### src/rtl/idex_alu_decode_pkg.sv
// Shared control definitions for the ID/EX ALU decode stage:
// ALUOp codes, opcode/funct constants and the ID/EX bundle.
package idex_alu_decode_pkg;

  typedef enum logic [4:0] {
    ALU_ADD  = 5'd0,
    ALU_SUB  = 5'd1,
    ALU_SLL  = 5'd2,
    ALU_SRL  = 5'd3,
    ALU_SRA  = 5'd4,
    ALU_AND  = 5'd5,
    ALU_OR   = 5'd6,
    ALU_XOR  = 5'd7,
    ALU_NOR  = 5'd8,
    ALU_SLT  = 5'd9,
    ALU_SLTU = 5'd10,
    ALU_LUI  = 5'd11,
    ALU_BNE  = 5'd12,
    ALU_BLEZ = 5'd13,
    ALU_BGTZ = 5'd14,
    ALU_BLTZ = 5'd15,
    ALU_BGEZ = 5'd16
  } aluop_e;

  localparam logic [5:0] OP_RTYPE = 6'h00;
  localparam logic [5:0] OP_REGIM = 6'h01;
  localparam logic [5:0] OP_BEQ   = 6'h04;
  localparam logic [5:0] OP_BNE   = 6'h05;
  localparam logic [5:0] OP_BLEZ  = 6'h06;
  localparam logic [5:0] OP_BGTZ  = 6'h07;
  localparam logic [5:0] OP_ADDI  = 6'h08;
  localparam logic [5:0] OP_ADDIU = 6'h09;
  localparam logic [5:0] OP_SLTI  = 6'h0A;
  localparam logic [5:0] OP_SLTIU = 6'h0B;
  localparam logic [5:0] OP_ANDI  = 6'h0C;
  localparam logic [5:0] OP_ORI   = 6'h0D;
  localparam logic [5:0] OP_XORI  = 6'h0E;
  localparam logic [5:0] OP_LUI   = 6'h0F;
  localparam logic [5:0] OP_LW    = 6'h23;
  localparam logic [5:0] OP_SW    = 6'h2B;

  localparam logic [5:0] F_SLL  = 6'h00;
  localparam logic [5:0] F_SRL  = 6'h02;
  localparam logic [5:0] F_SRA  = 6'h03;
  localparam logic [5:0] F_SLLV = 6'h04;
  localparam logic [5:0] F_SRLV = 6'h06;
  localparam logic [5:0] F_SRAV = 6'h07;
  localparam logic [5:0] F_ADD  = 6'h20;
  localparam logic [5:0] F_ADDU = 6'h21;
  localparam logic [5:0] F_SUB  = 6'h22;
  localparam logic [5:0] F_SUBU = 6'h23;
  localparam logic [5:0] F_AND  = 6'h24;
  localparam logic [5:0] F_OR   = 6'h25;
  localparam logic [5:0] F_XOR  = 6'h26;
  localparam logic [5:0] F_NOR  = 6'h27;
  localparam logic [5:0] F_SLT  = 6'h2A;
  localparam logic [5:0] F_SLTU = 6'h2B;

  typedef struct packed {
    logic        valid;
    aluop_e      aluop;
    logic [31:0] a;
    logic [31:0] b;
    logic [4:0]  dest;
    logic        reg_write;
    logic        mem_rd;
    logic        mem_wr;
    logic        branch;
    logic        take_if_zero;
  } id_ex_t;

  localparam id_ex_t IDEX_BUBBLE = '0;

endpackage

### src/rtl/idex_alu_decode_alu_op_dec.sv
// Combinational decode of one instruction word into the
// next ID/EX bundle plus an illegal-instruction flag.
module alu_op_dec
  import idex_alu_decode_pkg::*;
(
  input  logic [31:0] i_instr,
  input  logic [31:0] i_rs_data,
  input  logic [31:0] i_rt_data,
  output id_ex_t      o_nxt,
  output logic        o_illegal
);

  logic [5:0]  w_op;
  logic [4:0]  w_rt;
  logic [4:0]  w_rd;
  logic [4:0]  w_shamt;
  logic [5:0]  w_funct;
  logic [31:0] w_sext;
  logic [31:0] w_zext;
  logic        w_unused;
  id_ex_t      w_d;
  logic        w_ill;

  assign w_op     = i_instr[31:26];
  assign w_rt     = i_instr[20:16];
  assign w_rd     = i_instr[15:11];
  assign w_shamt  = i_instr[10:6];
  assign w_funct  = i_instr[5:0];
  assign w_sext   = {{16{i_instr[15]}}, i_instr[15:0]};
  assign w_zext   = {16'b0, i_instr[15:0]};
  assign w_unused = ^i_instr[25:21];

  always_comb begin
    w_d       = IDEX_BUBBLE;
    w_ill     = 1'b0;
    w_d.valid = 1'b1;
    w_d.a     = i_rs_data;
    case (w_op)
      OP_RTYPE: begin
        w_d.b         = i_rt_data;
        w_d.dest      = w_rd;
        w_d.reg_write = 1'b1;
        case (w_funct)
          F_ADD, F_ADDU: w_d.aluop = ALU_ADD;
          F_SUB, F_SUBU: w_d.aluop = ALU_SUB;
          F_AND:  w_d.aluop = ALU_AND;
          F_OR:   w_d.aluop = ALU_OR;
          F_XOR:  w_d.aluop = ALU_XOR;
          F_NOR:  w_d.aluop = ALU_NOR;
          F_SLT:  w_d.aluop = ALU_SLT;
          F_SLTU: w_d.aluop = ALU_SLTU;
          F_SLL: begin
            w_d.aluop = ALU_SLL;
            w_d.a     = {27'b0, w_shamt};
          end
          F_SRL: begin
            w_d.aluop = ALU_SRL;
            w_d.a     = {27'b0, w_shamt};
          end
          F_SRA: begin
            w_d.aluop = ALU_SRA;
            w_d.a     = {27'b0, w_shamt};
          end
          F_SLLV: w_d.aluop = ALU_SLL;
          F_SRLV: w_d.aluop = ALU_SRL;
          F_SRAV: w_d.aluop = ALU_SRA;
          default: w_ill = 1'b1;
        endcase
      end
      OP_ADDI, OP_ADDIU, OP_SLTI, OP_SLTIU,
      OP_LW, OP_SW: begin
        w_d.b         = w_sext;
        w_d.dest      = w_rt;
        w_d.reg_write = (w_op != OP_SW);
        w_d.mem_rd    = (w_op == OP_LW);
        w_d.mem_wr    = (w_op == OP_SW);
        unique case (1'b1)
          (w_op == OP_SLTI):  w_d.aluop = ALU_SLT;
          (w_op == OP_SLTIU): w_d.aluop = ALU_SLTU;
          default:            w_d.aluop = ALU_ADD;
        endcase
      end
      OP_ANDI, OP_ORI, OP_XORI, OP_LUI: begin
        w_d.b         = w_zext;
        w_d.dest      = w_rt;
        w_d.reg_write = 1'b1;
        unique case (1'b1)
          (w_op == OP_ANDI): w_d.aluop = ALU_AND;
          (w_op == OP_ORI):  w_d.aluop = ALU_OR;
          (w_op == OP_XORI): w_d.aluop = ALU_XOR;
          default:           w_d.aluop = ALU_LUI;
        endcase
      end
      OP_BEQ, OP_BNE: begin
        w_d.aluop        = ALU_BNE;
        w_d.b            = i_rt_data;
        w_d.branch       = 1'b1;
        w_d.take_if_zero = (w_op == OP_BNE);
      end
      OP_BLEZ, OP_BGTZ: begin
        w_d.aluop        = (w_op == OP_BLEZ) ? ALU_BLEZ
                                             : ALU_BGTZ;
        w_d.branch       = 1'b1;
        w_d.take_if_zero = 1'b1;
      end
      OP_REGIM: begin
        w_d.branch       = 1'b1;
        w_d.take_if_zero = 1'b1;
        unique case (1'b1)
          (w_rt == 5'd0): w_d.aluop = ALU_BLTZ;
          (w_rt == 5'd1): w_d.aluop = ALU_BGEZ;
          default:        w_ill     = 1'b1;
        endcase
      end
      default: w_ill = 1'b1;
    endcase
    // $0 is hardwired; never claim a write to it
    if (w_d.dest == 5'd0) w_d.reg_write = 1'b0;
    o_illegal = w_ill;
    o_nxt     = w_ill ? IDEX_BUBBLE : w_d;
  end

endmodule

### src/rtl/idex_alu_decode.sv
// ID/EX pipeline register with stall/flush priority around
// the combinational ALU-op decoder.
module idex_alu_decode
  import idex_alu_decode_pkg::*;
(
  input  logic        clk,
  input  logic        rst,
  input  logic        stall,
  input  logic        flush,
  input  logic        id_valid,
  input  logic [31:0] id_instr,
  input  logic [31:0] id_rs_data,
  input  logic [31:0] id_rt_data,
  output logic        ex_valid,
  output logic [4:0]  ex_aluop,
  output logic [31:0] ex_a,
  output logic [31:0] ex_b,
  output logic [4:0]  ex_dest,
  output logic        ex_reg_write,
  output logic        ex_mem_rd,
  output logic        ex_mem_wr,
  output logic        ex_branch,
  output logic        ex_take_if_zero,
  output logic        ex_illegal
);

  id_ex_t w_nxt;
  logic   w_ill;
  id_ex_t r_q;
  logic   r_ill;

  alu_op_dec u_dec (
    .i_instr   (id_instr),
    .i_rs_data (id_rs_data),
    .i_rt_data (id_rt_data),
    .o_nxt     (w_nxt),
    .o_illegal (w_ill)
  );

  always_ff @(posedge clk) begin
    if (rst) begin
      r_q   <= IDEX_BUBBLE;
      r_ill <= 1'b0;
    end else if (flush) begin
      r_q   <= IDEX_BUBBLE;
      r_ill <= 1'b0;
    end else if (stall) begin
      r_q   <= r_q;
      r_ill <= r_ill;
    end else if (!id_valid) begin
      r_q   <= IDEX_BUBBLE;
      r_ill <= 1'b0;
    end else begin
      r_q   <= w_nxt;
      r_ill <= w_ill;
    end
  end

  assign ex_valid        = r_q.valid;
  assign ex_aluop        = r_q.aluop;
  assign ex_a            = r_q.a;
  assign ex_b            = r_q.b;
  assign ex_dest         = r_q.dest;
  assign ex_reg_write    = r_q.reg_write;
  assign ex_mem_rd       = r_q.mem_rd;
  assign ex_mem_wr       = r_q.mem_wr;
  assign ex_branch       = r_q.branch;
  assign ex_take_if_zero = r_q.take_if_zero;
  assign ex_illegal      = r_ill;

endmodule

### config.mk
export PLATFORM = asap7
export DESIGN_NAME = idex_alu_decode
export DESIGN_NICKNAME = d
export VERILOG_FILES = /design/src/rtl/idex_alu_decode_pkg.sv /design/src/rtl/idex_alu_decode_alu_op_dec.sv /design/src/rtl/idex_alu_decode.sv
export SDC_FILE = /design/constraint.sdc
export NUM_CORES = 1
export LEC_CHECK = 0
export BUFFER_PORTS_ARGS = -buffer_cell BUFx2_ASAP7_75t_R
export CAP_MARGIN = 20
export CORE_MARGIN = 0.5
export CORE_UTILIZATION = 46
export CORNER = WC
export DETAILED_ROUTE_END_ITERATION = 8
export PLACE_DENSITY = 0.79
export SYNTH_ARGS = -nofsm -noshare
export SYNTH_HDL_FRONTEND = slang
export SYNTH_SLANG_ARGS = --single-unit
### constraint.sdc
# times in ps, capacitances in fF
create_clock -name clk -period 415 [get_ports clk]
set_clock_uncertainty 5 [all_clocks]
set_input_delay 41.5 -clock clk [delete_from_list [all_inputs] [get_ports clk]]
set_output_delay 41.5 -clock clk [all_outputs]
set_load 2 [all_outputs]
* After elaboration in Yosys (flattened, before gate mapping) *
Cells that the tools add are included.

word-level totals
  register bits after elaboration = 81
  input port bits = 101
  output and inout bits = 81
  logic and storage cells = 81

operators by class
  equal/unequal tests = 32
  mux-type cells = 19
  reduce and logical (&&, ||, !) cells = 19

operators by type and width
  operator                                                               count
  80-bit two-way mux                                                     2
  32-bit one-hot mux with 3 select lines                                 1
  6-bit equality test, second input constant                             12
  32-bit two-way mux                                                     2
  6-bit by 4-bit equality test with 1-bit output, second input constant  8
  6-bit by 3-bit equality test with 1-bit output, second input constant  7
  4-bit one-hot mux with 10 select lines                                 1
  5-bit one-hot mux with 6 select lines                                  1
  6-bit one-hot mux with 3 select lines                                  1
  16-bit OR reduction                                                    1
  2-bit OR reduction                                                     8
  14-bit OR reduction                                                    1
  6-bit by 2-bit equality test with 1-bit output, second input constant  2
  6-bit zero test                                                        2
  4-bit one-hot mux with 3 select lines                                  1
  5-bit zero test                                                        2
  5-bit one-hot mux with 2 select lines                                  1
  3-bit OR reduction                                                     3
  4-bit one-hot mux with 2 select lines                                  1
  6-bit by 1-bit equality test with 1-bit output, second input constant  1
  6-bit != test, second input constant                                   1
  6-bit OR reduction                                                     1
  5-bit by 1-bit equality test with 1-bit output, second input constant  1
  1-bit two-way mux                                                      4
  4 further kinds                                                        5

* Longest topological paths before layout *
Gate-level depths: netlist (run 1).

  word-level depth = 7
  gate-level depth with buffers = 9
  depth with buffers taken out = 6

* By module *
A second synthesis (run 1) with hierarchy kept.

unflattened totals
  cells, all modules = 674
  area total of the unflattened synthesis = 77.930 sq um

modules (own cells, without submodules)
  module           times used  cells an instance  area each (sq um)  sequential area each (sq um)
  idex_alu_decode  1           441                55.112             23.620
  alu_op_dec       1           233                22.818             0.000

* Worst setup path after synthesis (run 1) *
Ideal clock, no wire load.

  kind = input to register
  start point = in id_instr[0]
  end point = reg r_q (netlist bit ex_a[12])
  setup time = 27.6 ps
  arrival time = 430.2 ps
  required time = 382.4 ps
  path slack = -47.8 ps
  stages on the path = 9
  path buffers = 3
  cells stage by stage = BUFx2 > XOR2x2 > AND4x1 > AO221x1 > OA21x2 > AND3x1 > BUFx2 > AO32x1 > BUFx2

between the ends
  cells in the longest elaborated chain, start to end = 6
  elaborated cells between the ends (all ways) = 24
  those cells by class = 15 x eq/ne; 6 x mux; 3 x reduce/logical

RTL lines
  element                                                                      line                               RTL
  start, declared                                                              idex_alu_decode.sv:11              input logic [31:0] id_instr,
  6-bit equality test (tied with other cells)                                  idex_alu_decode_alu_op_dec.sv:43   case (w_funct)
  16-bit OR reduction (no source line) or 3-bit OR reduction (tied branches)   -
  1-bit two-way mux or 32-bit two-way mux (tied branches)                      idex_alu_decode_alu_op_dec.sv:43
  1-bit one-hot mux with 3 select lines or 32-bit two-way mux (tied branches)  idex_alu_decode_alu_op_dec.sv:38   case (w_op)
  80-bit two-way mux (*)                                                       idex_alu_decode_alu_op_dec.sv:120  o_nxt = w_ill ? IDEX_BUBBLE : w_d;
  80-bit two-way mux (*)                                                       idex_alu_decode.sv:50              end else if (!id_valid) begin
  end signal, assigned                                                         idex_alu_decode.sv:48              r_q <= r_q;
  end signal, assigned                                                         idex_alu_decode.sv:54              r_q <= w_nxt;
  end, declared                                                                idex_alu_decode.sv:29              id_ex_t r_q;

Every way passes the cells marked *; elsewhere a longest branch is shown, timed or not.
A chain may end at the register's enable or synchronous reset.

* Worst setup path after layout (run 1) *
  start point = in id_instr[31]
  end point = reg r_q (netlist bit ex_b[3])

between the ends
  cells in the longest elaborated chain, start to end = 5
  elaborated cells between the ends (all ways) = 24
  those cells by class = 15 x eq/ne; 4 x mux; 5 x reduce/logical

RTL lines
  element                                                                                          line
  6-bit by 3-bit equality test with 1-bit output (tied with other cells)                           idex_alu_decode_alu_op_dec.sv:38
  14-bit OR reduction (no source line) (tied with other cells)                                     -
  1-bit one-hot mux with 3 select lines or 32-bit one-hot mux with 3 select lines (tied branches)  idex_alu_decode_alu_op_dec.sv:38
  80-bit two-way mux (*)                                                                           idex_alu_decode_alu_op_dec.sv:120
  80-bit two-way mux (*)                                                                           idex_alu_decode.sv:50

Marked as above.

==> metrics.txt, run 1 <==
DP Area 75.6 um2; H-tree depth reported by CTS 3; Final Cycle Share 87.5%; Peak VDD IR 2030 uV; RSZ-0062 raised after global routing false; most frequent cell after synthesis INVx1; asr flop ratio synth 0%; Final Net Count 834; Final setup viols 0; PwrDens 4240 nW/um2; Worst R2R Path Depth 3; post-route setup slack ~52 ps; Synth cell types 28; crit path capture type flop; DRT antenna net count 0; number of global-route vias before repair roughly 5300; Synth area leader DFFHQNx1; DIE HEIGHT ~13 um; f_max around 2800 MHz; largest net degree at the start of global routing just under 70; DRC Markers 0; area grow syn2layout 26.8%; Synth Cell Area roughly 64 um2; WHS 7.17 ps; Worst Max-Slew Pin Slew between 150 and 200 ps; DP Worst Slack -39.4 ps; YS warnings 1; fillcell total 697; routability congestion estimate 0.585; Clock Pin Slew Worst Setup and Hold Paths around 34 ps; input/output buffers around 180; type of the tightest min-delay check primary input to flop; CTS tree built; Critical Path Fanout Max 26; DR vias 5652; Starting Density 47.0%; hpwl dp 1.08 mm; crit path kind primary input to flop; Syn Area/Cell 0.120 um2; Worst EP required 497 ps; Die ar. 164 um2; GRT overflow 0; Iter 0 DRT Violations 146; Max Buffers Root-to-Sink 2; design area 81.1 um2; core area about 140 um2; Max Slew Vio Count 0; Pre-Repair DR Iteration Count 4; post-synthesis register bit count 81; Synth area leaders DFFHQNx1 37%, AO32x1 11%, BUFx2 8.5%; root buf cell BUFx4; Vias/cell 6.88; Net Count, Synth between 600 and 700; synthesized instance count 535; post-layout util around 60%; total power approximately 340 uW; gr usage total between 10% and 20%; slew margin rel. 50.4%; I/O pin cnt ~180; Die W 12.8 um; share of the synthesized area in the top cell type between 30% and 40%; Startpoint Class primary input; status completed; Crit path arrival time 446 ps; clock sinks 81; sequential area share after synthesis between 30% and 40%; total wire length 1.50 mm; Antenna diodes 0; FP Rows 43; Fin. Hold Viols 0; Max-Cap Viols 0; Post-synth top cells 98 x INVx1, 81 x DFFHQNx1, 75 x BUFx2; first-pass GRT wire length 2.39 mm; Inserted Clock Buffers 9; worst skew pair latency 92 ps; minimum clock period after layout 363 ps; hold depth 3; Pleak 1110 nW; register area 23.6 um2; Synth Flop Type DFFHQNx1; share of post-route cells with drive strength above 1 between 50% and 60%; WL per Instance 1.83 um; multi-input logic area 28.8 um2
## report_power, final
part	internal, mW	total [mW]	switching (mW)	leakage, nW
Sequential	0.182	0.183	0.000241	203
Clock	0.0468	0.105	0.0584	25.0
Combinational	0.0290	0.0561	0.0262	878
Total	0.258	0.344	0.0848	1110
## state kept, by name (all words and copies together) (netlist names)
name / cells
ex_reg_write: 1
ex_b: 32
ex_dest: 5
ex_take_if_zero: 1
ex_mem_rd: 1
ex_a: 32
ex_valid: 1
ex_mem_wr: 1
ex_branch: 1
ex_aluop: 5
ex_illegal: 1
## path summary, 6_finish.rpt
path	from	to	slack, ps
worst max-delay path	id_instr[31]	ex_b[3]	52
worst min-delay path	id_instr[16]	ex_aluop[4]	7
worst max register to register	ex_b[18]	ex_b[18]	202
worst min register to register	ex_a[5]	ex_a[5]	89
## critical path, cell delays in order
cell	delay, ps
BUFx2	25
OR2x2	36
OR5x1	85
AO221x1	52
OA21x2	43
BUFx2	67
AO32x1	60
AND2x2	31
## logic make-up (layout without fill, tap and decap cells)
family                   Yosys count  count (layout)  synth area share [%]
AO/OA/AOI/OAI                    157             157                  29.3
AND/OR/NAND/NOR                  107             107                  15.0
flip-flops                        81              81                  36.9
XOR/XNOR                           1               1                 0.251
adder cells (fa/ha/maj)            2               2                 0.410
buffers and inverters            187             388                  18.2
## layout make-up
class	count	area share (%)
Inverter	98	5.28
Tap cell	86	3.09
Multi-Input combinational cell	267	35.5
Clock inverter	2	0.180
Sequential cell	81	29.1
Clock buffer	12	1.67
Timing Repair Buffer	276	25.2
## routing by layer
layer	routed length, um	vias up	track usage [%]	part of all wire [%]
M1	-	2227	-	-
M3	748	469	23.4	50
M2	514	2837	23.9	34
M4	162	119	3.13	11
M6	0	0	0	0
M7	0	-	0	0
M5	77	0	4.14	5.1
## metrics by stage
step / cells / TNS (ps)
after global placement: 753 / -1851
final: 822 / 0
after detailed placement: 753 / -2097
after floorplan: 535 / -927
after CTS: 817 / 0
after global routing: 822 / 0
## placed cells by master (no fill, tap or decap), drive strengths merged
cell type,instances
AND5,2
AO32,59
XOR2,1
BUF,288
AOI211,2
AO22,21
INV,100
AND4,4
NAND2,5
AOI21,2
OAI21,1
DFFHQN,81
AO21,15
AND3,16
OAI22,2
OA21,14
OR2,2
OA211,21
OR3,7
MAJ,2
NOR2,7
AO221,20
OR5,2
OR4,3
AND2,59
## timing repair
item | 4_1_cts | 5_1_grt
setup buffers | 0 | 0
gates resized for setup | 0 | 0
hold buffers | 50 | 5
hold endpoints to repair | 28 | 5
Power figures use the tool's default switching activity.
==> run 2: changes to the inputs <==
--- a/config.mk
+++ b/config.mk
@@ -7,6 +7,7 @@
 export LEC_CHECK = 0
 export BUFFER_PORTS_ARGS = -buffer_cell BUFx2_ASAP7_75t_R
 export CAP_MARGIN = 20
+export CORE_ASPECT_RATIO = 1.5
 export CORE_MARGIN = 0.5
 export CORE_UTILIZATION = 46
 export CORNER = WC
==> metrics.txt, run 2 (same netlist as run 1, synthesis figures left out) <==
status completed; Fin. Hold Viols 0 (unchanged); most common cell after layout, fill and taps aside BUFx2; post-layout instance count excluding filler cells 858 (+4.4%); crit path kind primary input to flop; Antenna diodes 0 (unchanged); Worst path most repeated cell BUFx2; H-tree depth reported by CTS 3 (unchanged); DRC Markers 0 (unchanged); root buf cell BUFx4; gr usage total 11.4% (+0.12 points); share of post-route cells with drive strength above 1 54.1% (+1.0 points); Startpoint Class primary input; fillcell total 730 (+4.7%); Peak VDD IR 3210 uV (+58%); area grow syn2layout 30.3%; hpwl dp 1.15 mm (+6.6%); register area 23.6 um2 (unchanged); Vias/cell 6.68 (-2.9%); Slowest cell on crit path OR5x1; CP peak stage delay 80 ps (-4 ps); Iter 0 DRT Violations 214 (+47%); Final setup viols 0 (unchanged); Starting Density 46.8% (-0.25 points); Reg2Reg Setup Slack 203 ps (about the same); Die W 10.6 um (-17%); FP Rows 53 (+23%); Pre-Repair DR Iteration Count 4 (unchanged); Die ar. 164 um2 (+0.31%); clock sinks 81 (unchanged); DRT antenna net count 0 (unchanged); Hold Buf Count CTS 53 (+6.0%); Inst Count DP 788 (+4.6%); first-pass GRT wire length 2.42 mm (+1.3%); total wire length 1.53 mm (+1.6%); Net Sw Power 93.0 uW (+9.6%); Pleak 1140 nW (+3.1%); core area 137 um2 (+0.54%); post-CTS sizing 0 (unchanged); minimum clock period after layout 363 ps (-0.0663 ps); Critical Path Fanout Max 24 (-7.7%); Worst EP required 501 ps (+3 ps); I/O pin cnt 182 (unchanged); Final Cycle Share 87.5% (about the same); Inserted Clock Buffers 9 (unchanged); routability congestion estimate 0.548 (-6.3%); design area 83.4 um2 (+2.8%); post-layout util 61.0% (+1.3 points); f_max 2750 MHz (about the same); DP Area 77.4 um2 (+2.4%); Worst Max-Slew Pin Slew 179 ps (+20.7 ps); type of the tightest min-delay check primary input to flop; Worst R2R Path Depth 3 (unchanged); P_int 276 uW (+6.9%); Clock power frac 35.1% (+4.5 points); slew margin rel. 44.0% (-6.5 points); Post-CTS Setup Inserts 0 (unchanged); crit-path cells BUFx2 -> OR2x2 -> OR5x1 -> AO221x1 -> OA21x2 -> BUFx2 -> AO32x1 -> AND2x2; post-route setup slack 51.9 ps (+0.0663 ps); DR vias 5728 (+1.3%); Sequential Power Share 49.3% (-3.8 points); combinational share of power 15.7% (-0.6 points); beginning of the critical path id_instr[31]; Crit path arrival time 449 ps (+3 ps); input/output buffers 176 (unchanged); Setup crit end ex_b[9]; DP Worst Slack -40.3 ps (-0.890 ps); Final Net Count 848 (+1.7%); R2R Path Start ex_b[21]; Reg2Reg Capture Point ex_b[21]; GRT overflow 0 (unchanged); total power 370 uW (+7.6%); Max Slew Vio Count 0 (unchanged); switch share 25.1% (+0.46 points); Max-Cap Viols 0 (unchanged); largest net degree at the start of global routing 62 (-8.8%); Max Buffers Root-to-Sink 2 (unchanged); PwrDens 4440 nW/um2 (+4.6%); WL per Instance 1.78 um (-2.7%); worst skew pair latency 93 ps (+2 ps); number of global-route vias before repair 5598 (+5.0%); Clock Pin Slew Worst Setup and Hold Paths 37 ps (+3 ps); multi-input logic area 28.8 um2 (unchanged); CTS tree built; RSZ-0062 raised after global routing false; commonest non-fill, non-tap cells in the layout 281 x BUFx2, 98 x INVx1, 81 x DFFHQNx1; crit path capture type flop; DIE HEIGHT 15.4 um (+21%)
==> run 2: per-layer routing <==
layer | global-route usage [%] | wire [um] | vias up
M7 | 0 | 0 | -
M6 | 0 | 0 | 0
M5 | 4.51 | 91 | 0
M4 | 2.83 | 147 | 121
M3 | 24.9 | 809 | 408
M2 | 22.5 | 477 | 2942
M1 | - | - | 2257
==> run 2: layout make-up <==
cell class | instances | share of cell area (%)
tap | 106 | 3.71
sequential | 81 | 28.3
inverter | 98 | 5.14
timing repair buffer | 290 | 25.9
multi-input combinational | 267 | 34.5
clock buffer | 12 | 1.96
clock inverter | 4 | 0.455
==> run 2: how the worst min path moves through the flow <==
| stage | to | slack (ps) | startpoint | depth (start not counted) |
|---|---|---|---|---|
| 2_1_floorplan | ex_aluop[4] | 73 | id_instr[16] | 2 |
| 3_3_place_gp | ex_a[16] | 78 | id_rs_data[16] | 2 |
| 3_5_place_dp | ex_a[14] | 79 | id_rs_data[14] | 2 |
| 4_1_cts | ex_a[22] | 0.6 | id_rs_data[22] | 3 |
| 5_1_grt | ex_aluop[4] | 1 | id_instr[16] | 3 |
| 6_report | ex_aluop[4] | 8 | id_instr[16] | 3 |
==> run 2: power groups by stage <==
stage	combinational (mW)	clock (mW)	sequential, mW
final	0.0579	0.130	0.182
after global routing	0.0606	0.136	0.182
after CTS	0.0573	0.131	0.182
after detailed placement	0.0507	0	0.190
after global placement	0.0498	0	0.190
after floorplan	0.0299	0	0.190
==> run 2: stage by stage <==
step	setup TNS [ps]	hold slack (ps)
floorplan	-927	72.5
global placement	-1519	77.9
detailed placement	-1948	78.5
CTS	0	0.631
global route	0	1.42
finish	0	8.17
==> run 2: worst max-delay path, delay by kind of cell <==
| family | cells | cell delay, ps |
|---|---|---|
| and+or+nand+nor | 3 | 149 |
| buffers and inverters | 2 | 94 |
| AOI/OAI and AO/OA | 3 | 160 |
==> run 3: changes to the inputs <==
--- a/config.mk
+++ b/config.mk
@@ -5,14 +5,14 @@
 export SDC_FILE = /design/constraint.sdc
 export NUM_CORES = 1
 export LEC_CHECK = 0
-export BUFFER_PORTS_ARGS = -buffer_cell BUFx2_ASAP7_75t_R
 export CAP_MARGIN = 20
 export CORE_ASPECT_RATIO = 1.5
 export CORE_MARGIN = 0.5
-export CORE_UTILIZATION = 46
+export CORE_UTILIZATION = 50
 export CORNER = WC
 export DETAILED_ROUTE_END_ITERATION = 8
-export PLACE_DENSITY = 0.79
+export DONT_BUFFER_PORTS = 1
+export PLACE_DENSITY = 0.71
 export SYNTH_ARGS = -nofsm -noshare
 export SYNTH_HDL_FRONTEND = slang
 export SYNTH_SLANG_ARGS = --single-unit
==> metrics.txt, run 3 (same netlist as run 1, synthesis figures left out) <==
status completed; total wire length 1.47 mm (-3.7%); Slowest cell on crit path AND3x2; crit-path cells BUFx2 -> INVx1 -> AND2x2 -> AND3x2 -> AO32x1 -> BUFx2; DRC Markers 0 (unchanged); Clock Pin Slew Worst Setup and Hold Paths 40 ps (+3 ps); Vias/cell 7.32 (+9.6%); crit path capture type flop; hpwl dp 986 um (-15%); Crit path arrival time 463 ps (+14 ps); post-route setup slack 21.0 ps (-30.8 ps); Die ar. 152 um2 (-7.4%); number of global-route vias before repair 4889 (-13%); RSZ-0062 raised after global routing false; Pre-Repair DR Iteration Count 4 (unchanged); fillcell total 626 (-14%); M3 Usage GRT 26.0% (+1.1 points); Pleak 905 nW (-21%); DR vias 5021 (-12%); Worst EP required 484 ps (-17 ps); minimum clock period after layout 394 ps (+30.8 ps); WL per Instance 2.14 um (+20%); most common cell after layout, fill and taps aside BUFx2; Worst path most repeated cell BUFx2; register area 23.6 um2 (unchanged); Critical Path Fanout Max 49 (+100%); GR peak layer M3; multi-input logic area 28.8 um2 (unchanged); CTS tree built; Iter 0 DRT Violations 172 (-20%); DP Worst Slack -3.89 ps (+36.4 ps); input/output buffers 0 (-100%); M2 track demand over resource 21.0% (-1.6 points); grt M4 use 4.67% (+1.8 points); crit path kind primary input to flop; Inserted Clock Buffers 9 (unchanged); share of post-route cells with drive strength above 1 40.9% (-13 points); Final Cycle Share 94.9% (+7.4 points); clock sinks 81 (unchanged); DRT antenna net count 0 (unchanged); slew margin rel. 28.7% (-15 points); f_max 2540 MHz (-7.8%); GRT overflow 0 (unchanged); post-layout util 56.2% (-4.8 points); CP peak stage delay 107 ps (+27 ps); H-tree depth reported by CTS 3 (unchanged); gr usage total 11.6% (+0.23 points); Worst Max-Slew Pin Slew 228 ps (+49.0 ps); WP buf/inv 3 (+1); Max Slew Vio Count 0 (unchanged); Peak VDD IR 2200 uV (-31%); PwrDens 5130 nW/um2 (+16%); Max-Cap Viols 0 (unchanged); routability congestion estimate 0.562 (+2.5%); Startpoint Class primary input; largest net degree at the start of global routing 50 (-19%); CP top delay family buffers and inverters; Fin. Hold Viols 0 (unchanged); I/O pin cnt 182 (unchanged); root buf cell BUFx4; Final setup viols 0 (unchanged); Max Buffers Root-to-Sink 2 (unchanged); FP Rows 51 (-3.8%); Post-CTS Setup Inserts 0 (unchanged); DIE HEIGHT 14.9 um (-3.8%); Final Net Count 680 (-20%); first-pass GRT wire length 2.24 mm (-7.5%); core area 126 um2 (-7.6%); type of the tightest min-delay check primary input to flop; sum of negative setup slack 0 ps (unchanged); commonest non-fill, non-tap cells in the layout 118 x BUFx2, 98 x INVx1, 81 x DFFHQNx1; Die W 10.2 um (-3.7%); area grow syn2layout 11.0%; Starting Density 50.6% (+3.8 points); Antenna diodes 0 (unchanged); worst skew pair latency 92 ps (-2 ps)
[run 3: cell types whose count changed in the layout (fill, tap and decap cells not counted), sizes merged]
cell  previous run  this run
BUF            302       135
INV            102       101
[run 3: final timing paths]
path / from / endpoint / slack, ps / cells after the start
setup / recovery: stall / ex_a[23] / 21 / 6
hold reg to reg: ex_illegal / ex_illegal / 99 / 2
hold / removal: stall / ex_aluop[4] / 6 / 3
setup reg to reg: ex_mem_wr / ex_mem_wr / 183 / 4
[run 3: report_power, final]
part	switching, mW	internal (mW)	total [mW]
sequential	0.000246	0.182	0.182
clock	0.0646	0.0786	0.143
combinational	0.0189	0.0189	0.0385
[run 3: repair_timing]
item | in CTS | in global routing
gates resized for setup | 0 | 0
hold endpoints to repair | 78 | 2
hold buffers | 103 | 2
[run 3: per-stage QoR]
step / instance area [um2] / power [mW] / hold slack (ps) / std cells
floorplan: 64.2 / 0.220 / 72.5 / 535
global placement: 61.0 / 0.216 / 52.7 / 565
detailed placement: 61.0 / 0.217 / 52.9 / 565
CTS: 70.9 / 0.365 / 0.166 / 684
global route: 71.0 / 0.373 / 0.761 / 686
finish: 71.0 / 0.364 / 6.27 / 686
[run 3: layout make-up]
type	instances	area share (%)
clock buffers	13	2.85
clock inverters	3	0.411
inverters	98	6.04
multi-input cells	267	40.6
flip-flops and latches	81	33.3
well taps	102	4.19
repair buffers	122	12.7
[run 3: per-layer routing]
| layer | vias up | wire length, um |
|---|---|---|
| M7 | - | 0 |
| M1 | 1921 | - |
| M3 | 443 | 765 |
| M2 | 2539 | 429 |
| M4 | 118 | 192 |
| M5 | 0 | 82 |
| M6 | 0 | 0 |
[run 3: worst min-delay path: stages]
cell	delay (ps)
AND2x2	26
OA21x2	34
BUFx2	27
